[config.mk]
export PLATFORM = ihp-sg13g2
export DESIGN_NAME = aftab_dawu_multibeat_flat
export DESIGN_NICKNAME = d
export VERILOG_FILES = /design/src/rtl/aftab_dawu_multibeat_if.sv /design/src/rtl/aftab_dawu_multibeat.sv /design/src/flat_wrapper.sv
export SDC_FILE = /design/constraint.sdc
export NUM_CORES = 1
export LEC_CHECK = 0
export ABC_AREA = 1
export BUFFER_PORTS_ARGS = -buffer_cell sg13g2_buf_2
export CAP_MARGIN = 20
export CORE_ASPECT_RATIO = 0.6
export CORE_MARGIN = 35
export CORE_UTILIZATION = 46
export CTS_CLUSTER_SIZE = 7
export DETAILED_ROUTE_END_ITERATION = 12
export GPL_TIMING_DRIVEN = 0
export PLACE_DENSITY = 0.7
export SLEW_MARGIN = 20
export SYNTH_ARGS = -nofsm -noshare
export SYNTH_HDL_FRONTEND = slang
export SYNTH_SLANG_ARGS = --single-unit
[constraint.sdc]
create_clock -name clk -period 2.3 [get_ports clk]
set_input_delay 0.345 -clock clk [delete_from_list [all_inputs] [get_ports clk]]
set_output_delay 0.345 -clock clk [all_outputs]
set_load 0.01 [all_outputs]
[src/rtl/aftab_dawu_multibeat_if.sv]
// -----------------------------------------------------------------------------
// aftab_dawu_multibeat_if
// Memory-side write port of the AFTAB multi-beat store unit.
//   addrOut   beat address, aligned to memBytes         (master -> slave)
//   dataOut   beat data, bytes placed in their lanes    (master -> slave)
//   byteEn    active byte lanes of the current beat     (master -> slave)
//   writeMem  beat valid                                (master -> slave)
//   memReady  memory accepts the current beat           (slave  -> master)
// -----------------------------------------------------------------------------
interface aftab_dawu_multibeat_if #(
   parameter int size     = 32,
   parameter int memBytes = 4
);
   logic [size-1:0]       addrOut;
   logic [8*memBytes-1:0] dataOut;
   logic [memBytes-1:0]   byteEn;
   logic                  writeMem;
   logic                  memReady;

   modport master (
      output addrOut, dataOut, byteEn, writeMem,
      input  memReady
   );

   modport slave (
      input  addrOut, dataOut, byteEn, writeMem,
      output memReady
   );
endinterface

[src/rtl/aftab_dawu_multibeat.sv]
// -----------------------------------------------------------------------------
// aftab_dawu_multibeat
// Store unit for the AFTAB datapath. Takes one byte/half/word store request and
// issues it to a memory port of memBytes lanes (1, 2 or 4) as one or more
// aligned beats with per-lane byte enables. Unaligned stores are split across
// memory words unless misalignment trapping is enabled.
// Ports:
//   clk                  clock, rising edge
//   rst                  synchronous active-low reset
//   addrIn / dataIn      store address / right-aligned data, sampled on start
//   nBytes               00 = byte, 01 = half, 11 = word, 10 = illegal
//   startDAWU            request strobe, honoured only when idle
//   checkMisalignedDAWU  trap misaligned or illegal requests instead of writing
//   memBus               memory write port (addrOut/dataOut/byteEn/writeMem/memReady)
//   completeDAWU         one-cycle done pulse
//   storeMisalignedFlag  one-cycle trap pulse, coincident with completeDAWU
//   busy                 high whenever not idle
// -----------------------------------------------------------------------------
module aftab_dawu_multibeat #(
   parameter int size     = 32,
   parameter int memBytes = 4
) (
   input  logic                          clk,
   input  logic                          rst,
   input  logic [size-1:0]               addrIn,
   input  logic [size-1:0]               dataIn,
   input  logic [1:0]                    nBytes,
   input  logic                          startDAWU,
   input  logic                          checkMisalignedDAWU,
   aftab_dawu_multibeat_if.master        memBus,
   output logic                          completeDAWU,
   output logic                          storeMisalignedFlag,
   output logic                          busy
);

   localparam logic [1:0] IDLE  = 2'd0;
   localparam logic [1:0] WRITE = 2'd1;
   localparam logic [1:0] DONE  = 2'd2;

   localparam logic [size-1:0] alignMask = size'(memBytes - 1);

   logic [1:0]      state;
   logic [size-1:0] curAddr;
   logic [size-1:0] data;
   logic [2:0]      rem;
   logic            trapped;

   logic [2:0]      off;
   logic [2:0]      space;
   logic [2:0]      k;
   logic [7:0]      enAll;
   logic [63:0]     kMask;
   logic [63:0]     laneData;
   logic            misaligned;
   logic [2:0]      reqBytes;

   // Current-beat geometry: lane offset inside the memory word and how many
   // bytes of the remaining store fit between that lane and the word's end.
   // NOTE: every signal written in always_comb gets a default first, so no
   // path can leave it unassigned and infer a latch.
   always_comb begin
      off      = 3'(curAddr % memBytes);
      space    = 3'(memBytes) - off;
      k        = (rem < space) ? rem : space;
      enAll    = ((8'd1 << k) - 8'd1) << off;
      kMask    = (64'd1 << {k, 3'b000}) - 64'd1;
      laneData = (64'(data) & kMask) << {off, 3'b000};
   end

   // Request decode. The illegal size 2'b10 writes as a word when not trapping.
   always_comb begin
      misaligned = 1'b0;
      reqBytes   = 3'd4;
      case (nBytes)
         2'b00: reqBytes = 3'd1;
         2'b01: begin
            reqBytes   = 3'd2;
            misaligned = addrIn[0];
         end
         2'b11: misaligned = (addrIn[1:0] != 2'b00);
         default: misaligned = 1'b1;
      endcase
   end

   // Bus outputs are forced to zero outside WRITE so the memory never sees
   // stale lanes while writeMem is low.
   always_comb begin
      memBus.addrOut  = '0;
      memBus.dataOut  = '0;
      memBus.byteEn   = '0;
      memBus.writeMem = 1'b0;
      if (state == WRITE) begin
         memBus.addrOut  = curAddr & ~alignMask;
         memBus.dataOut  = laneData[8*memBytes-1:0];
         memBus.byteEn   = enAll[memBytes-1:0];
         memBus.writeMem = 1'b1;
      end
   end

   assign completeDAWU        = (state == DONE);
   assign storeMisalignedFlag = (state == DONE) && trapped;
   assign busy                = (state != IDLE);

   // NOTE: sequential state uses non-blocking assignments so every register
   // samples the pre-edge values, independent of statement order.
   always_ff @(posedge clk) begin
      if (!rst) begin
         // NOTE: the request registers are cleared on reset too; they feed the
         // bus outputs directly, and clearing them keeps a stale store from
         // resurfacing should the gating above ever change.
         state   <= IDLE;
         curAddr <= '0;
         data    <= '0;
         rem     <= '0;
         trapped <= 1'b0;
      end else begin
         case (state)
            IDLE: begin
               if (startDAWU) begin
                  curAddr <= addrIn;
                  data    <= dataIn;
                  rem     <= reqBytes;
                  if (misaligned && checkMisalignedDAWU) begin
                     trapped <= 1'b1;
                     state   <= DONE;
                  end else begin
                     trapped <= 1'b0;
                     state   <= WRITE;
                  end
               end
            end
            WRITE: begin
               if (memReady_q()) begin
                  // Address wraps modulo 2^size by construction.
                  curAddr <= curAddr + size'(k);
                  rem     <= rem - k;
                  data    <= data >> {k, 3'b000};
                  if (rem == k) state <= DONE;
               end
            end
            DONE: begin
               trapped <= 1'b0;
               state   <= IDLE;
            end
            default: state <= IDLE;
         endcase
      end
   end

   function automatic logic memReady_q();
      return memBus.memReady;
   endfunction

endmodule

[src/flat_wrapper.sv]
// flat-port wrapper written by rule: the top's interface ports become plain ports
module aftab_dawu_multibeat_flat 
#(
   parameter int size     = 32,
   parameter int memBytes = 4
)
  (clk, rst, addrIn, dataIn, nBytes, startDAWU, checkMisalignedDAWU, completeDAWU, storeMisalignedFlag, busy, memBus_addrOut, memBus_dataOut, memBus_byteEn, memBus_writeMem, memBus_memReady);
  aftab_dawu_multibeat_if #(.size(size), .memBytes(memBytes)) memBus_i ();
  input  logic clk;
  input  logic rst;
  input  logic [size-1:0] addrIn;
  input  logic [size-1:0] dataIn;
  input  logic [1:0] nBytes;
  input  logic startDAWU;
  input  logic checkMisalignedDAWU;
  output logic completeDAWU;
  output logic storeMisalignedFlag;
  output logic busy;
  output wire logic [$bits(memBus_i.addrOut)-1:0] memBus_addrOut;
  output wire logic [$bits(memBus_i.dataOut)-1:0] memBus_dataOut;
  output wire logic [$bits(memBus_i.byteEn)-1:0] memBus_byteEn;
  output wire logic [$bits(memBus_i.writeMem)-1:0] memBus_writeMem;
  input wire logic [$bits(memBus_i.memReady)-1:0] memBus_memReady;
  assign memBus_addrOut = memBus_i.addrOut;
  assign memBus_dataOut = memBus_i.dataOut;
  assign memBus_byteEn = memBus_i.byteEn;
  assign memBus_writeMem = memBus_i.writeMem;
  assign memBus_i.memReady = memBus_memReady;
  aftab_dawu_multibeat #(.size(size), .memBytes(memBytes)) u_core (.clk(clk), .rst(rst), .addrIn(addrIn), .dataIn(dataIn), .nBytes(nBytes), .startDAWU(startDAWU), .checkMisalignedDAWU(checkMisalignedDAWU), .memBus(memBus_i), .completeDAWU(completeDAWU), .storeMisalignedFlag(storeMisalignedFlag), .busy(busy));
endmodule
==> flow_metrics.py, run 1 <==
metrics = {
    "status": {
        "status": "finished, violations left",
        "violations": "fanout limit, setup timing",
    },
    "timing": {
        "period_share_pct": 101,
        "fin_ws_ns": -0.0284,
        "hold_viol_final": 0,
        "setup_viol": 7,
        "worstMarginPinSlew_ns": 0.370,
        "fmax_mhz": 429,
        "relSlewSlack_pct": 85.2,
        "skew_ns": 0.00404,
        "rsz0062_at_grt": "true",
        "drv_fanout": 1,
        "drv_slew": 0,
        "period_minus_slack_ns": 2.33,
    },
    "critical_path": {
        "worst-path-max-fanout": 7,
        "startpoint_type": "register",
        "crit_required_ns": 1.96,
        "end_kind": "output pin",
        "criticalPathCategory": "register to output pin",
        "r2r_cells": 16,
        "cp.arrival_ns": 1.98,
    },
    "clock_network": {
        "cts.path.max_buffers": 2,
        "cts_tree": "done",
        "ctsRootBufferMaster": "buf_8",
        "numCtsBuffers": 17,
        "cts.sinks": 70,
        "h-tree-depth": 4,
        "clk_pin_slew_ns": 0.03,
        "clock_latency_ns": 0.30,
    },
    "route": {
        "firstDrtPassIters": 5,
        "drcViolationCount": 0,
        "via_per_inst": 6.15,
        "drtIter0Drc": 461,
        "num_vias": 6765,
        "ant_nets": 0,
        "drt-total-wl_mm": 35.2,
        "wl_per_cell_um": 32.0,
    },
    "layout": {
        "finalNonFillerCells": 1100,
        "area_delta_synth_final_pct": 36.9,
        "diodes": 0,
        "final_common_cell": "buf_2",
        "fillers": 1077,
        "drive_gt1_share_pct": 20.4,
        "final_cell_mix": "150 x buf_2, 131 x buf_1, 99 x o21ai_1",
        "layout.nets": 1163,
    },
    "global_route": {
        "gr-total-overflow": 0,
        "grt_first_pass_wirelength_mm": 50.5,
        "antenna_found_initial": 0,
        "gr-usage-all-layers_pct": 9.73,
        "grt_pass1_vias": 6602,
        "grt_max_degree": 17,
    },
    "placement": {
        "dp_hpwl_mm": 28.4,
        "port_buffers": 139,
        "dp.cells": 1028,
        "place_worst_setup_slack_ns": -0.485,
        "globalplace.congestion": 0.536,
    },
    "die": {
        "rows": 28,
        "pin_count": 143,
        "die_y_um": 181,
        "initial_core_util_pct": 48.3,
        "die_area_sq_mm": 0.0462,
        "die_w_um": 255,
        "taps": 0,
        "coreArea_sq_mm": 0.0196,
    },
    "job": {
        "max_cap_violations": 0,
    },
    "logic_synthesis": {
        "ys_seq_area_share_pct": 36.3,
        "synthCells": 768,
        "yosys-top-cells-area": "dfrbpq_1 36%, a21oi_1 10%, o21ai_1 9.5%, nand2_1 6.1%, nor2_1 5.1%",
        "yosys.area.top_type": "dfrbpq_1",
        "syn_avg_cell_area_sq_um": 12.3,
        "ys_warn_count": 1,
        "synth_cell_types": 30,
        "synth_top_area_share_pct": 36.3,
        "yosys_register_bits": 70,
        "netlist_area_sq_mm": 0.00945,
    },
    "worst_hold_path": {
        "whs_path_depth": 3,
        "hold_class": "primary input to register",
    },
    "pwr": {
        "finalPower_mw": 5.66,
        "power.leakage_nw": 479,
        "power_density_mw_per_mm2": 437,
        "vdd_drop_max_v": 0.0170,
    },
}
-- power by group --
part           internal [mW]  switching [mW]
Clock                   1.05           0.474
Sequential              2.01           0.184
Combinational          0.680            1.26
Total                   3.74            1.91
-- metrics by stage --
stage	hold slack, ns	cell area, sq um	TNS, ns	util, %
final	0.249	12900	-0.119	66.1
after detailed placement	0.269	11600	-20.85	59.3
after global routing	0.225	12900	-4.84	66.1
after global placement	0.275	11200	-1.89	57.4
after CTS	0.222	12800	0	65.4
after floorplan	0.252	9960	0	-
-- state kept, by name, summed over array words and instances, names as in the netlist --
name,count
u_core.curAddr,32
u_core.data,32
u_core.rem,3
u_core.state,2
u_core.trapped,1
-- layout make-up --
| cell class | instances | area, sq um | share of cell area, % |
|---|---|---|---|
| timing repair buffer | 238 | 2100 | 16.2 |
| sequential | 70 | 3430 | 26.5 |
| clock inverter | 10 | 54.4 | 0.421 |
| inverter | 88 | 504 | 3.90 |
| clock buffer | 17 | 749 | 5.79 |
| tie | 72 | 523 | 4.04 |
| multi-input combinational | 554 | 5190 | 40.1 |
| buffer | 51 | 390 | 3.02 |
-- Yosys cell counts, drive strengths merged --
| master | number |
|---|---|
| xnor2 | 4 |
| tielo | 1 |
| nor2 | 73 |
| nand4 | 5 |
| xor2 | 1 |
| tiehi | 1 |
| a21oi | 107 |
| nand3b | 4 |
| a22oi | 23 |
| nand3 | 41 |
| dfrbpq | 70 |
| nand2 | 87 |
| nor4 | 3 |
| buf | 54 |
| and2 | 14 |
| a21o | 7 |
| inv | 88 |
| nand2b | 11 |
| a221oi | 27 |
| nor3 | 27 |
| nor2b | 21 |
| o21ai | 99 |
-- worst paths after layout --
check	startpoint	end	slack (ns)
worst min register to register	u_core.state[1]$_SDFFE_PN0P_	u_core.state[1]$_SDFFE_PN0P_	0.30
worst max-delay path	u_core.curAddr[0]$_SDFFE_PN0P_	memBus_dataOut[25]	-0.03
worst min-delay path	dataIn[29]	u_core.data[29]$_SDFFE_PN0P_	0.25
worst max register to register	u_core.curAddr[0]$_SDFFE_PN0P_	u_core.data[9]$_SDFFE_PN0P_	0.02
-- cells by family after synthesis --
group | after synthesis | share of synthesized area (%)
other | 2 | 0.154
DFF | 70 | 36.3
AOI/OAI and AO/OA | 263 | 27.5
and+or+nand+nor | 286 | 25.4
buffers and inverters | 142 | 9.89
xor gates and xnor gates | 5 | 0.768
-- worst max-delay path: stages, from the launching register on --
cell      delay (ns)
dfrbpq_2        0.23
nor2_2          0.10
xnor2_1         0.18
nor2_2          0.07
nor2_2          0.08
nand3_1         0.14
nand2_2         0.08
buf_8           0.09
buf_16          0.06
nor2_2          0.06
buf_2           0.10
o21ai_1         0.19
a22oi_1         0.10
a21oi_1         0.10
buf_2           0.11
-- metal layers --
metal	vias to the layer above	wire length, um	global-route usage (%)
Metal5	-	241	0.111
Metal3	352	17100	17.6
Metal2	3117	15900	21.3
Metal1	3283	-	-
Metal4	13	1940	0.191
-- repair_timing --
| action | in CTS | in global routing |
|---|---|---|
| setup buffers | 32 | 22 |
| pin swaps | 13 | 23 |
| hold buffers | 0 | 0 |
| endpoints found under the setup margin | 111 | 85 |
| gates resized for setup | 42 | 23 |
Power figures use the tool's default switching activity.
==> inputs of run 2 (changes only) <==
- CORE_UTILIZATION: 46 -> 56
- PLACE_DENSITY: 0.7 -> 0.87
- SETUP_SLACK_MARGIN: unset -> 0.5
==> flow_metrics.py, run 2 (synthesized netlist as in run 1, its figures left out) <==
metrics = {
    "pwr": {
        "power.leakage_nw": 248,
        "finalPower_mw": 6.74,
        "power_density_mw_per_mm2": 453,
        "vdd_drop_max_v": 0.0120,
    },
    "die": {
        "coreArea_sq_mm": 0.0158,
        "initial_core_util_pct": 59.7,
        "die_y_um": 171,
        "die_area_sq_mm": 0.0406,
        "taps": 0,
        "pin_count": 143,
        "die_w_um": 238,
        "rows": 25,
    },
    "layout": {
        "final_common_cell": "buf_2",
        "final_cell_mix": "172 x buf_2, 165 x buf_1, 99 x o21ai_1",
        "area_delta_synth_final_pct": 57.4,
        "drive_gt1_share_pct": 31.5,
        "finalNonFillerCells": 1197,
        "top_regs": "u_core.curAddr (32), u_core.data (32), u_core.rem (3)",
        "layout.nets": 1260,
        "multi_input_area_sq_mm": 0.00553,
        "diodes": 0,
        "seqCellArea_sq_mm": 0.00343,
        "fillers": 260,
    },
    "clock_network": {
        "cts.sinks": 70,
        "clock_latency_ns": 0.31,
        "h-tree-depth": 4,
        "ctsRootBufferMaster": "buf_8",
        "clk_pin_slew_ns": 0.03,
        "postCtsHoldBufs": 0,
        "numCtsBuffers": 17,
        "cts.path.max_buffers": 2,
        "cts_tree": "done",
    },
    "placement": {
        "port_buffers": 139,
        "dp_hpwl_mm": 27.3,
        "dp.cells": 1028,
        "globalplace.congestion": 0.561,
    },
    "timing": {
        "fin_ws_ns": -0.636,
        "period_share_pct": 128,
        "drv_slew": 0,
        "worstMarginPinSlew_ns": 0.398,
        "setup_viol": 78,
        "hold_viol_final": 0,
        "rsz0062_at_grt": "true",
        "period_minus_slack_ns": 2.94,
        "hold_slack_ns": 0.236,
        "setup_tns_ns": -25.69,
        "drv_fanout": 1,
        "fmax_mhz": 341,
        "skew_ns": 0.0170,
        "relSlewSlack_pct": 84.1,
    },
    "critical_path": {
        "reg2reg_to": "u_core.curAddr[16]$_SDFFE_PN0P_",
        "startpoint_type": "register",
        "r2r_start": "u_core.curAddr[0]$_SDFFE_PN0P_",
        "worst-path-max-fanout": 5,
        "criticalPathCategory": "register to register",
        "crit_start": "u_core.curAddr[0]$_SDFFE_PN0P_",
        "cp.arrival_ns": 3.10,
        "end_kind": "register",
        "crit_required_ns": 2.46,
        "regToRegSetupSlack_ns": -0.64,
        "r2r_cells": 25,
    },
    "route": {
        "drtIter0Drc": 1817,
        "via_per_inst": 8.00,
        "wirelength_metal2_mm": 17.9,
        "firstDrtPassIters": 5,
        "drt-total-wl_mm": 53.1,
        "wl_per_cell_um": 44.4,
        "wl_metal3_mm": 20.0,
        "ant_nets": 0,
        "drcViolationCount": 0,
        "num_vias": 9579,
        "wl_metal4_mm": 12.7,
    },
    "global_route": {
        "gr-usage-all-layers_pct": 12.8,
        "antenna_found_initial": 0,
        "grt_max_degree": 17,
        "gr-total-overflow": 0,
        "grt_first_pass_wirelength_mm": 58.0,
        "grt_pass1_vias": 7378,
    },
    "worst_hold_path": {
        "hold_class": "primary input to register",
        "min_from": "dataIn[29]",
        "worst_hold_path.endpoint": "u_core.data[29]$_SDFFE_PN0P_",
        "whs_path_depth": 3,
    },
    "status": {
        "status": "finished, violations left",
        "violations": "fanout limit, setup timing",
    },
    "job": {
        "max_cap_violations": 0,
    },
}
## run 2: final cells by class
| cell class | count | area share [%] |
|---|---|---|
| Clock inverter | 10 | 0.366 |
| Inverter | 88 | 3.79 |
| Buffer | 54 | 4.43 |
| Tie cell | 72 | 3.51 |
| Clock buffer | 17 | 5.04 |
| Multi-Input combinational cell | 554 | 37.2 |
| Timing Repair Buffer | 332 | 22.6 |
| Sequential cell | 70 | 23.1 |
## run 2: metal layers
layer	share of wire, %	track usage, %	up-vias
Metal5	4.8	0.259	-
Metal1	-	-	3464
Metal2	34	28.4	4076
Metal4	24	2.35	371
Metal3	38	21.3	1668
## run 2: how the worst max path moves through the flow
| stage | endpoint | slack [ns] | depth (start not counted) |
|---|---|---|---|
| 6_report | u_core.curAddr[16]$_SDFFE_PN0P_ | -0.64 | 25 |
| 4_1_cts | memBus_dataOut[29] | -0.006 | 18 |
| 3_3_place_gp | memBus_dataOut[16] | -0.14 | 14 |
| 2_1_floorplan | u_core.curAddr[28]$_SDFFE_PN0P_ | 0.31 | 18 |
| 3_5_place_dp | u_core.curAddr[28]$_SDFFE_PN0P_ | -0.38 | 19 |
| 5_1_grt | u_core.curAddr[1]$_SDFFE_PN0P_ | -0.65 | 30 |
## run 2: worst max-delay path, stage by stage (launching register included)
cell	delay, ns
dfrbpq_2	0.21
buf_16	0.08
buf_16	0.07
xnor2_1	0.16
nand2_1	0.15
nand2_2	0.09
nand2_2	0.10
nand2_2	0.06
nand2_2	0.08
buf_2	0.11
buf_2	0.08
nand2_2	0.04
nand4_1	0.14
buf_1	0.13
nor3_2	0.14
buf_1	0.12
buf_1	0.08
buf_1	0.07
buf_1	0.07
buf_2	0.08
buf_8	0.07
nand3_1	0.15
buf_2	0.14
buf_1	0.08
o21ai_1	0.15
a221oi_1	0.13
## run 2: repair_timing
| action | 4_1_cts | 5_1_grt |
|---|---|---|
| pin swaps | 41 | 52 |
| gates resized for setup | 162 | 123 |
| setup endpoints to repair | 135 | 122 |
| setup buffers | 99 | 43 |
## run 2: where the power goes
group | switching [mW] | internal (mW)
Sequential | 0.222 | 2.01
Combinational | 1.81 | 1.13
Clock | 0.523 | 1.06
## run 2: metrics by stage
stage               cell area (sq um)  utilization [%]  setup WS, ns
floorplan                        9960                -         0.312
global placement                11200             70.9        -0.143
detailed placement              11600             73.2        -0.381
CTS                             13900             87.7      -0.00646
global route                    14900             94.0        -0.651
finish                          14900             94.0        -0.636
==> inputs of run 3 (changes only) <==
- CORE_UTILIZATION: 56 -> 37
- PLACE_DENSITY: 0.87 -> 0.62
- clock period: 2.3 -> 3.58 ns (I/O delays scaled with it)
==> flow_metrics.py, run 3 (synthesized netlist as in run 1, its figures left out) <==
metrics = {
    "route": {
        "drcViolationCount": 0,
        "drt-total-wl_mm": 34.7,
        "wirelength_metal2_mm": 14.8,
        "drtIter0Drc": 346,
        "wl_metal4_um": 919,
        "ant_nets": 0,
        "wl_metal3_mm": 19.0,
        "firstDrtPassIters": 4,
        "num_vias": 6270,
        "wl_per_cell_um": 32.9,
        "via_per_inst": 5.94,
    },
    "placement": {
        "place_worst_setup_slack_ns": 0.731,
        "dp_hpwl_mm": 29.4,
        "port_buffers": 139,
        "globalplace.congestion": 0.557,
    },
    "layout": {
        "layout.nets": 1118,
        "drive_gt1_share_pct": 17.9,
        "diodes": 0,
        "final_cell_mix": "146 x buf_2, 107 x a21oi_1, 99 x o21ai_1",
        "final_common_cell": "buf_2",
        "finish.utilization_pct": 49.9,
        "top_regs": "u_core.curAddr (32), u_core.data (32), u_core.rem (3)",
        "area_delta_synth_final_pct": 31.4,
    },
    "worst_hold_path": {
        "hold_class": "register to register",
        "whs_path_depth": 1,
    },
    "timing": {
        "skew_ns": 0.00398,
        "setup_tns_ns": 0,
        "setup_viol": 0,
        "fmax_mhz": 348,
        "rsz0062_at_grt": "false",
        "worstMarginPinSlew_ns": 0.475,
        "drv_slew": 0,
        "hold_viol_final": 0,
        "fin_ws_ns": 0.708,
        "period_share_pct": 80.2,
        "hold_slack_ns": 0.280,
        "period_minus_slack_ns": 2.87,
        "relSlewSlack_pct": 81.1,
        "drv_fanout": 1,
    },
    "clock_network": {
        "h-tree-depth": 4,
        "cts.path.max_buffers": 2,
        "numCtsBuffers": 17,
        "postCtsHoldBufs": 0,
        "cts_tree": "done",
        "clk_pin_slew_ns": 0.03,
        "cts.sinks": 70,
        "clock_latency_ns": 0.30,
        "ctsRootBufferMaster": "buf_8",
    },
    "critical_path": {
        "crit_top_cell": "nor2_2",
        "critical_path.max_stage_delay_ns": 0.20,
        "crit_family": "buffers and inverters",
        "path_cells": "buf_16 -> buf_2 -> nor2_2 -> xnor2_1 -> nor2_2 -> nor2_2 -> nand3_1 -> nand2_1 -> buf_1 -> buf_2 -> nor2_2 -> nor3_1 -> buf_4 -> a22oi_1 -> a21oi_1 -> buf_2",
        "end_kind": "output pin",
        "crit_required_ns": 3.04,
        "worst-path-max-fanout": 8,
        "r2r_cells": 19,
        "criticalPathCategory": "register to output pin",
        "startpoint_type": "register",
        "cp.depth": 16,
        "cp.arrival_ns": 2.33,
        "path_buf_inv": 6,
        "crit_slowest_cell": "dfrbpq_1",
    },
    "global_route": {
        "grt_max_degree": 17,
        "grt_first_pass_wirelength_mm": 49.4,
        "gr-total-overflow": 0,
        "grt_pass1_vias": 6499,
        "antenna_found_initial": 0,
        "gr-usage-all-layers_pct": 8.42,
    },
    "die": {
        "pin_count": 143,
        "die_area_sq_mm": 0.0536,
        "rows": 32,
        "initial_core_util_pct": 38.0,
        "coreArea_sq_mm": 0.0249,
        "die_y_um": 194,
        "die_w_um": 276,
        "taps": 0,
    },
    "pwr": {
        "power.leakage_nw": 835,
        "power_density_mw_per_mm2": 283,
        "vdd_drop_max_v": 0.00398,
    },
    "status": {
        "violations": "fanout limit",
        "status": "finished, violations left",
    },
    "job": {
        "max_cap_violations": 0,
    },
}
[run 3: changes by cell type in the layout (fill, tap and decap cells not counted), moves of 26 or more]
cell     previous run  this run
a21oi_1            81       107
a21oi_2            26         0
buf_1             165        95
buf_2             172       146
buf_8              32         2
nor2_1             33        66
nor2_2             40         7
[run 3: what timing repair did]
action | in CTS | in global routing
pin swaps | 0 | 0
setup buffers | 0 | 0
gates resized for setup | 3 | 9
endpoints found under the setup margin | 15 | 36
[run 3: path summary, 6_finish.rpt]
path                                   from                         endpoint  slack (ns)
min reg2reg    u_core.state[1]$_SDFFE_PN0P_     u_core.state[1]$_SDFFE_PN0P_        0.28
max reg2reg  u_core.curAddr[0]$_SDFFE_PN0P_  u_core.curAddr[28]$_SDFFE_PN0P_        0.80
min            u_core.state[1]$_SDFFE_PN0P_     u_core.state[1]$_SDFFE_PN0P_        0.28
max          u_core.curAddr[0]$_SDFFE_PN0P_               memBus_dataOut[20]        0.71
[run 3: through the flow]
step | power, mW | instances | instance area [sq um]
3_5_place_dp | 2.49 | 1028 | 11600
4_1_cts | 3.48 | 1055 | 12400
2_1_floorplan | 2.03 | 838 | 9960
6_report | 3.51 | 1055 | 12400
5_1_grt | 3.66 | 1055 | 12400
3_3_place_gp | 2.40 | 977 | 11200
[run 3: worst reg2reg max path, stage delays in order (launching register included)]
cell,delay (ns)
dfrbpq_1,0.21
buf_16,0.09
buf_2,0.12
nor2_2,0.07
xnor2_1,0.13
nor2_1,0.09
nand2_2,0.08
nand2_2,0.05
nand2_2,0.07
nand2_2,0.05
nand4_1,0.23
nor3_2,0.19
nand4_1,0.32
nor3_2,0.29
nand3_1,0.25
nor2_2,0.18
nand2_1,0.08
nand2_1,0.04
nor2b_2,0.11
nor2_2,0.03
[run 3: area by class of cell]
cell class / instances / area [sq um]
fillers: 1530 / 12500
multi-input cells: 554 / 5080
tie cells: 72 / 523
clock inverters: 10 / 54.4
repair buffers: 190 / 1650
inverters: 88 / 492
clock buffers: 17 / 749
flip-flops and latches: 70 / 3430
plain buffers: 54 / 446
[run 3: where the power goes]
part / switching (mW) / total (mW) / internal [mW]
registers: 0.107 / 1.40 / 1.29
clock network: 0.308 / 0.985 / 0.677
logic: 0.759 / 1.13 / 0.369
total: 1.17 / 3.51 / 2.34
[run 3: routing by layer]
layer | up-vias | global-route usage, % | share of wire [%]
Metal1 | 3177 | - | -
Metal2 | 2911 | 16.8 | 43
Metal3 | 178 | 16.8 | 55
Metal4 | 4 | 0 | 2.6
Metal5 | - | 0 | 0.052
